$ cat src/rtl/loader_pkg.sv
// loader_pkg: constants and state encodings shared by the UART program loader
// and its receiver.
//   SYNC_BYTE            - first byte of every frame.
//   DEFAULT_CLKS_PER_BIT - 12 MHz system clock at 115200 baud.
//   loader_state_e       - frame-level FSM states.
//   rx_state_e           - byte-level receiver states.
package loader_pkg;

  localparam logic [7:0] SYNC_BYTE            = 8'hA5;
  localparam int         DEFAULT_CLKS_PER_BIT = 104;

  typedef enum logic [2:0] {
    ST_IDLE,
    ST_COUNT,
    ST_DATA,
    ST_CHECK,
    ST_DONE,
    ST_ERROR
  } loader_state_e;

  typedef enum logic [1:0] {
    RX_IDLE,
    RX_START,
    RX_DATA,
    RX_STOP
  } rx_state_e;

endpackage

$ cat src/rtl/uart_rx.sv
// uart_rx: 8N1 UART receiver, LSB first, line idles high.
//   clk      - system clock (rising edge)
//   reset    - asynchronous active-high reset
//   rxd      - asynchronous serial input
//   rx_byte  - last received byte, valid while rx_valid is high
//   rx_valid - one-cycle strobe: byte received with a good stop bit
//   rx_ferr  - one-cycle strobe: stop bit sampled low, byte discarded
module uart_rx
  import loader_pkg::*;
#(
  parameter int CLKS_PER_BIT = DEFAULT_CLKS_PER_BIT
) (
  input  logic       clk,
  input  logic       reset,
  input  logic       rxd,
  output logic [7:0] rx_byte,
  output logic       rx_valid,
  output logic       rx_ferr
);

  localparam int              CNT_W     = $clog2(CLKS_PER_BIT);
  localparam logic [CNT_W-1:0] FULL_LAST = CNT_W'(CLKS_PER_BIT - 1);
  localparam logic [CNT_W-1:0] HALF_LAST = CNT_W'(CLKS_PER_BIT / 2 - 1);

  rx_state_e        state_q, state_d;
  logic             rxd_meta_q, rxd_sync_q, rxd_prev_q;
  logic [CNT_W-1:0] cnt_q, cnt_d;
  logic [2:0]       bit_idx_q, bit_idx_d;
  logic [7:0]       shift_q, shift_d;
  logic             valid_q, valid_d;
  logic             ferr_q, ferr_d;

  // NOTE: sequential state uses non-blocking assignments only, so every flop
  // samples the pre-edge value of every other flop regardless of block order.
  always_ff @(posedge clk or posedge reset) begin
    if (reset) begin
      rxd_meta_q <= 1'b1;
      rxd_sync_q <= 1'b1;
      rxd_prev_q <= 1'b1;
      state_q    <= RX_IDLE;
      cnt_q      <= '0;
      bit_idx_q  <= '0;
      shift_q    <= '0;
      valid_q    <= 1'b0;
      ferr_q     <= 1'b0;
    end else begin
      rxd_meta_q <= rxd;
      rxd_sync_q <= rxd_meta_q;
      rxd_prev_q <= rxd_sync_q;
      state_q    <= state_d;
      cnt_q      <= cnt_d;
      bit_idx_q  <= bit_idx_d;
      shift_q    <= shift_d;
      valid_q    <= valid_d;
      ferr_q     <= ferr_d;
    end
  end

  // NOTE: every variable gets a default before the case so no path leaves a
  // value unassigned, which would otherwise infer a latch.
  always_comb begin
    state_d   = state_q;
    cnt_d     = cnt_q + 1'b1;
    bit_idx_d = bit_idx_q;
    shift_d   = shift_q;
    valid_d   = 1'b0;
    ferr_d    = 1'b0;
    case (state_q)
      RX_IDLE: begin
        cnt_d = '0;
        // Edge, not level: a line still low after a framing error must not
        // retrigger.
        if (rxd_prev_q && !rxd_sync_q) state_d = RX_START;
      end
      RX_START: begin
        if (cnt_q == HALF_LAST) begin
          cnt_d     = '0;
          bit_idx_d = '0;
          state_d   = rxd_sync_q ? RX_IDLE : RX_DATA;
        end
      end
      RX_DATA: begin
        if (cnt_q == FULL_LAST) begin
          cnt_d     = '0;
          shift_d   = {rxd_sync_q, shift_q[7:1]};
          bit_idx_d = bit_idx_q + 3'd1;
          if (bit_idx_q == 3'd7) state_d = RX_STOP;
        end
      end
      RX_STOP: begin
        // Back to idle at mid-stop so a following start edge is never missed.
        if (cnt_q == FULL_LAST) begin
          cnt_d   = '0;
          state_d = RX_IDLE;
          valid_d = rxd_sync_q;
          ferr_d  = !rxd_sync_q;
        end
      end
      default: state_d = RX_IDLE;
    endcase
  end

  assign rx_byte  = shift_q;
  assign rx_valid = valid_q;
  assign rx_ferr  = ferr_q;

endmodule

$ cat src/rtl/uart_program_loader.sv
// uart_program_loader: receives a framed program image over UART and writes
// it word by word into instruction RAM, holding the CPU in reset until a
// checksum-verified image is loaded.
// Frame: A5, N (0 => 2**DEPTH_I words), N*4 little-endian data bytes, C.
//   clk       - system clock (rising edge)
//   reset     - asynchronous active-high reset
//   uart_rxd  - serial input, 8N1
//   ram_we    - one-cycle instruction RAM write strobe
//   ram_addr  - write address (modulo 2**DEPTH_I)
//   ram_data  - write data
//   cpu_reset - holds the CPU in reset unless the last load succeeded
//   done      - last load succeeded
//   error     - last load failed (checksum, framing or timeout)
module uart_program_loader
  import loader_pkg::*;
#(
  parameter int CLKS_PER_BIT   = DEFAULT_CLKS_PER_BIT,
  parameter int DEPTH_I        = 8,
  parameter int TIMEOUT_CYCLES = 2**20
) (
  input  logic               clk,
  input  logic               reset,
  input  logic               uart_rxd,
  output logic               ram_we,
  output logic [DEPTH_I-1:0] ram_addr,
  output logic [31:0]        ram_data,
  output logic               cpu_reset,
  output logic               done,
  output logic               error
);

  // Word counter must hold both 255 and 2**DEPTH_I.
  localparam int              WL_W       = ((DEPTH_I > 8) ? DEPTH_I : 8) + 1;
  localparam logic [WL_W-1:0] FULL_WORDS = WL_W'(2**DEPTH_I);
  localparam int              GAP_W      = $clog2(TIMEOUT_CYCLES + 1);
  localparam logic [GAP_W-1:0] GAP_LAST  = GAP_W'(TIMEOUT_CYCLES - 1);

  logic [7:0] rx_byte;
  logic       rx_valid, rx_ferr;

  uart_rx #(.CLKS_PER_BIT(CLKS_PER_BIT)) u_rx (
    .clk      (clk),
    .reset    (reset),
    .rxd      (uart_rxd),
    .rx_byte  (rx_byte),
    .rx_valid (rx_valid),
    .rx_ferr  (rx_ferr)
  );

  loader_state_e      state_q, state_d;
  logic [7:0]         acc_q, acc_d;
  logic [WL_W-1:0]    words_left_q, words_left_d;
  logic [1:0]         byte_idx_q, byte_idx_d;
  logic [23:0]        word_q, word_d;
  logic [DEPTH_I-1:0] wr_addr_q, wr_addr_d;
  logic [GAP_W-1:0]   gap_q, gap_d;
  logic               ram_we_q, ram_we_d;
  logic [DEPTH_I-1:0] ram_addr_q, ram_addr_d;
  logic [31:0]        ram_data_q, ram_data_d;
  logic               cpu_reset_q, cpu_reset_d;
  logic               done_q, done_d;
  logic               error_q, error_d;
  logic [7:0]         acc_sum;
  logic               in_frame, timeout_hit;

  always_ff @(posedge clk or posedge reset) begin
    if (reset) begin
      state_q      <= ST_IDLE;
      acc_q        <= '0;
      words_left_q <= '0;
      byte_idx_q   <= '0;
      word_q       <= '0;
      wr_addr_q    <= '0;
      gap_q        <= '0;
      ram_we_q     <= 1'b0;
      ram_addr_q   <= '0;
      ram_data_q   <= '0;
      cpu_reset_q  <= 1'b1;
      done_q       <= 1'b0;
      error_q      <= 1'b0;
    end else begin
      state_q      <= state_d;
      acc_q        <= acc_d;
      words_left_q <= words_left_d;
      byte_idx_q   <= byte_idx_d;
      word_q       <= word_d;
      wr_addr_q    <= wr_addr_d;
      gap_q        <= gap_d;
      ram_we_q     <= ram_we_d;
      ram_addr_q   <= ram_addr_d;
      ram_data_q   <= ram_data_d;
      cpu_reset_q  <= cpu_reset_d;
      done_q       <= done_d;
      error_q      <= error_d;
    end
  end

  always_comb begin
    state_d      = state_q;
    acc_d        = acc_q;
    words_left_d = words_left_q;
    byte_idx_d   = byte_idx_q;
    word_d       = word_q;
    wr_addr_d    = wr_addr_q;
    gap_d        = gap_q;
    ram_we_d     = 1'b0;
    ram_addr_d   = ram_addr_q;
    ram_data_d   = ram_data_q;
    cpu_reset_d  = cpu_reset_q;
    done_d       = done_q;
    error_d      = error_q;
    acc_sum      = acc_q + rx_byte;
    in_frame     = (state_q == ST_COUNT) || (state_q == ST_DATA) ||
                   (state_q == ST_CHECK);
    timeout_hit  = (gap_q == GAP_LAST);

    // Saturating gap counter; reaching the last value means this edge is the
    // TIMEOUT_CYCLES-th since the most recent byte.
    if (rx_valid || rx_ferr) gap_d = '0;
    else if (!timeout_hit)   gap_d = gap_q + 1'b1;

    case (state_q)
      ST_IDLE, ST_DONE, ST_ERROR: begin
        if (rx_valid && rx_byte == SYNC_BYTE) begin
          state_d     = ST_COUNT;
          done_d      = 1'b0;
          error_d     = 1'b0;
          cpu_reset_d = 1'b1;
        end
      end
      ST_COUNT: begin
        if (rx_valid) begin
          acc_d        = rx_byte;
          words_left_d = (rx_byte == 8'h00) ? FULL_WORDS : WL_W'(rx_byte);
          wr_addr_d    = '0;
          byte_idx_d   = '0;
          state_d      = ST_DATA;
        end
      end
      ST_DATA: begin
        if (rx_valid) begin
          acc_d      = acc_sum;
          byte_idx_d = byte_idx_q + 2'd1;
          case (byte_idx_q)
            2'd0: word_d[7:0]   = rx_byte;
            2'd1: word_d[15:8]  = rx_byte;
            2'd2: word_d[23:16] = rx_byte;
            default: begin
              ram_we_d     = 1'b1;
              ram_addr_d   = wr_addr_q;
              ram_data_d   = {rx_byte, word_q};
              wr_addr_d    = wr_addr_q + 1'b1;
              words_left_d = words_left_q - 1'b1;
              if (words_left_q == WL_W'(1)) state_d = ST_CHECK;
            end
          endcase
        end
      end
      ST_CHECK: begin
        if (rx_valid) begin
          if (acc_sum == 8'h00) begin
            state_d     = ST_DONE;
            done_d      = 1'b1;
            cpu_reset_d = 1'b0;
          end else begin
            state_d = ST_ERROR;
            error_d = 1'b1;
          end
        end
      end
      default: state_d = ST_IDLE;
    endcase

    // A byte arriving on the timeout edge still counts as arriving in time.
    if (in_frame && (rx_ferr || (timeout_hit && !rx_valid))) begin
      state_d     = ST_ERROR;
      error_d     = 1'b1;
      cpu_reset_d = 1'b1;
    end
  end

  assign ram_we    = ram_we_q;
  assign ram_addr  = ram_addr_q;
  assign ram_data  = ram_data_q;
  assign cpu_reset = cpu_reset_q;
  assign done      = done_q;
  assign error     = error_q;

endmodule

$ cat config.mk
export PLATFORM = asap7
export DESIGN_NAME = uart_program_loader
export DESIGN_NICKNAME = d
export VERILOG_FILES = /design/src/rtl/loader_pkg.sv /design/src/rtl/uart_rx.sv /design/src/rtl/uart_program_loader.sv
export SDC_FILE = /design/constraint.sdc
export NUM_CORES = 1
export LEC_CHECK = 0
export ABC_AREA = 0
export BUFFER_PORTS_ARGS = -buffer_cell BUFx2_ASAP7_75t_R
export CAP_MARGIN = 20
export CORE_UTILIZATION = 35
export CORNER = BC
export CTS_CLUSTER_DIAMETER = 25
export CTS_CLUSTER_SIZE = 25
export DETAILED_ROUTE_END_ITERATION = 6
export GPL_TIMING_DRIVEN = 1
export PLACE_DENSITY = 0.63
export SLEW_MARGIN = 20
export SYNTH_ARGS = -nofsm -noshare
export SYNTH_HDL_FRONTEND = slang
export SYNTH_SLANG_ARGS = --single-unit
$ cat constraint.sdc
# times in ps, capacitances in fF
create_clock -name clk -period 610 [get_ports clk]
set_input_delay 183 -clock clk [delete_from_list [all_inputs] [get_ports clk]]
set_output_delay 183 -clock clk [all_outputs]
set_load 2 [all_outputs]
==> out/metrics.cfg <==
[sta]
fin_crit_ps = 377.7
setup_slack_ps = 232.3
setup_violations = 0
holdWs_ps = 28.82
fin_crit_sh = 0.6192
finalHoldViolations = 0
rsz0062_at_grt = no
drv_slew = 0
fin_skew_ps = 5.588
maxSlewHeadroom = 0.2844
worst_pin_slew_ps = 229.0
fmax_mhz = 2648
finalSetupTns_ps = 0

[status]
outcome = complete, no violations

[cts]
cts_tree = done
cts_resized = 0
clk_latency_ps = 64
post_cts.repair.setup_buffers = 0
cts_buffers = 17
clock-sinks = 144
cts.clk_slew.worst_paths_ps = 13
cts_root_buf = BUFx4
clk_path_buf_depth = 2
htree_levels = 4
cts_hold_buf = 0

[final_layout]
fill_cells = 1519
antennaDiodeCount = 0
multi_input_comb_area_um2 = 47.02
layout-drive-gt1-share = 0.2854
fin_util = 0.4083
area_growth_pct = 15.49
nets = 909
regArea_um2 = 54.59

[global_routing]
grtUsageTotal = 0.06142
busiest_layer = M2
grt_first_pass_wirelength_um = 3106
m2_usage = 0.1485
grt_pass1_vias = 6213
grt_util_m4 = 0.01729
gr-total-overflow = 0
grt_max_degree = 62
use_m3 = 0.1194

[worst_hold_path]
hp-class = flop to flop

[die]
die_w_um = 19.69
fp.dieH_um = 19.69
die_area_um2 = 387.8
rows = 65
initial_utilization = 0.3535
io_pins = 47
core_area_um2 = 309.9

[setup_path]
crit_path_end_kind = flop
crit_fanout = 61
cpPeakStageDelay_ps = 73
start_kind = flop
arrival_ps = 428
critPathRequiredTime_ps = 660
worstSetupPathType = flop to flop
crit_top_cell = INVx2
path_cells = INVx2 -> OR3x1 -> OR4x1 -> INVx2 -> BUFx3 -> OA21x2
slowest_stage = OR3x1

[logic_synthesis]
synth_area_um2 = 109.6
synth_cells = 737
ys_seq_elements = 144
syn_area_per_cell_um2 = 0.1486
yosysSeqAreaShare = 0.4983
synth_cell_types = 45
yosys_warnings = 1

[routing]
drt_wl_total_um = 1903
antenna_left = 0
drc = 0
drt-initial-drc-count = 205
post_drt_wl_per_cell_um = 1.816
firstDrtPassIters = 3
avgViaCountPerCell = 6.666
vias = 6986

[pwr]
clockPowerShare = 0.557
leakage_nw = 66.08
swShare = 0.3395
finalPower_mw = 0.6449
combPwrFrac = 0.083
peakVddDrop_uv = 2056
intPower_mw = 0.4259
p_switching_mw = 0.2189
sequentialPowerShare = 0.360
powerDensity_nw_per_um2 = 5097

[placed_design]
globalplace.congestion = 0.5573
dp_slack_ps = 229.9
dp_hpwl_um = 1319
port_buffers = 46

[job]
maxCapViolCount = 0

[cell type report]
type	instances	share of cell area
clock inverters	14	0.02247
repair buffers	52	0.03434
inverters	90	0.03192
clock buffers	18	0.02846
tie cells	144	0.04978
well taps	130	0.02996
multi-input cells	456	0.3716
flip-flops and latches	144	0.4314
[sequential cells by signal, summed over array words and instances (netlist names), 3 cells and up]
signal,flops
acc_q,8
gap_q,21
ram_addr,8
ram_data,32
state_q,3
u_rx.bit_idx_q,3
u_rx.cnt_q,7
u_rx.rx_byte,8
word_q,24
words_left_q,9
wr_addr_q,8
[synth_stat cells, drive strengths merged]
| master | count | share of area |
|---|---|---|
| AND3 | 35 | 0.028 |
| BUF | 46 | 0.036 |
| OA22 | 1 | 0.0013 |
| AND5 | 6 | 0.0064 |
| OR5 | 8 | 0.0085 |
| NOR3 | 3 | 0.0044 |
| AO32 | 2 | 0.0021 |
| AOI22 | 2 | 0.0027 |
| AOI21 | 10 | 0.011 |
| AO22 | 4 | 0.0048 |
| MAJ | 2 | 0.0024 |
| OR2 | 13 | 0.010 |
| FA | 1 | 0.0019 |
| AO221 | 3 | 0.0040 |
| AOI221 | 1 | 0.0019 |
| OAI22 | 6 | 0.0080 |
| NOR2 | 10 | 0.0085 |
| OAI21 | 23 | 0.024 |
| AND4 | 5 | 0.0048 |
| NAND3 | 1 | 0.0015 |
| OA21 | 90 | 0.084 |
| NAND2 | 96 | 0.077 |
| TIEHI | 1 | 0.00040 |
| AO21 | 29 | 0.023 |
| XNOR2 | 5 | 0.0075 |
| XOR2 | 19 | 0.028 |
| OR4 | 12 | 0.011 |
| INV | 90 | 0.037 |
| OA222 | 2 | 0.0032 |
| OA211 | 14 | 0.015 |
| OR3 | 31 | 0.026 |
| AND2 | 22 | 0.019 |
| DFFASRHQN | 144 | 0.50 |
[final timing paths]
| path | from | endpoint | slack (ps) | cells after the start |
|---|---|---|---|---|
| max | state_q[2] | ram_data[30] | 232 | 6 |
| min | u_rx.rxd_meta_q | u_rx.rxd_sync_q | 29 | 1 |
| max reg2reg | state_q[2] | ram_data[30] | 232 | 6 |
| min reg2reg | u_rx.rxd_meta_q | u_rx.rxd_sync_q | 29 | 1 |
| max in group asynchronous | reset | acc_q[4] | 358 | 5 |
| min in group asynchronous | reset | gap_q[6] | 131 | 2 |
[layout by cell type, fill, tap and decap left out, types with 4 or more instances in the layout]
cell type / count
OR3x1: 28
AOI21x1: 10
BUFx2: 46
DFFASRHQNx1: 144
INVx5: 6
CKINVDCx6p67: 5
OAI21x1: 23
OA211x2: 14
XOR2x2: 19
AO22x1: 4
AND3x1: 35
AND5x1: 6
NAND2x1: 96
OAI22x1: 6
INVx1: 85
BUFx10: 16
AND2x2: 20
BUFx3: 4
AND4x1: 4
OA21x2: 90
OR2x2: 13
NOR2x1: 9
TIEHIx1: 144
OR4x1: 11
OR5x1: 8
AO21x1: 29
XNOR2x2: 4
[metal layers]
layer | routed length, µm | vias to the layer above | part of all wire
M2 | 803 | 3979 | 0.42
M7 | 0 | - | 0
M6 | 0 | 0 | 0
M5 | 37 | 0 | 0.019
M1 | - | 2654 | -
M4 | 133 | 39 | 0.070
M3 | 928 | 314 | 0.49
[cell families (layout without fill, tap and decap cells)]
| kind of cell | count (synthesis) | in the layout | synth area share |
|---|---|---|---|
| and+or+nand+nor | 242 | 242 | 0.2047 |
| AOI/OAI and AO/OA | 187 | 187 | 0.1850 |
| DFF | 144 | 144 | 0.4983 |
| buffers and inverters | 136 | 174 | 0.07213 |
| xor gates and xnor gates | 24 | 24 | 0.03527 |
| adders and majority gates | 3 | 3 | 0.004259 |
| other | 1 | 144 | 0.0003993 |
[power groups by stage]
stage | registers (mW) | logic, mW | clock network, mW
2_1_floorplan | 0.231 | 0.0551 | 0
3_3_place_gp | 0.237 | 0.0514 | 0
3_5_place_dp | 0.237 | 0.0540 | 0
4_1_cts | 0.232 | 0.0540 | 0.364
5_1_grt | 0.233 | 0.0571 | 0.376
6_report | 0.232 | 0.0538 | 0.359
[through the flow]
stage / cells / cell area [µm²]
6_report: 1048 / 126.5
5_1_grt: 1048 / 126.5
4_1_cts: 1048 / 126.5
3_5_place_dp: 1016 / 120.1
3_3_place_gp: 1014 / 119.4
2_1_floorplan: 880 / 115.8
[worst max-delay path, delay by kind of cell (launching register included)]
family	cells	cell delay, ps
buffers and inverters	3	131
and+or+nand+nor	2	129
DFF	1	65
AOI/OAI and AO/OA	1	22
(Power assumes the default switching activity.)
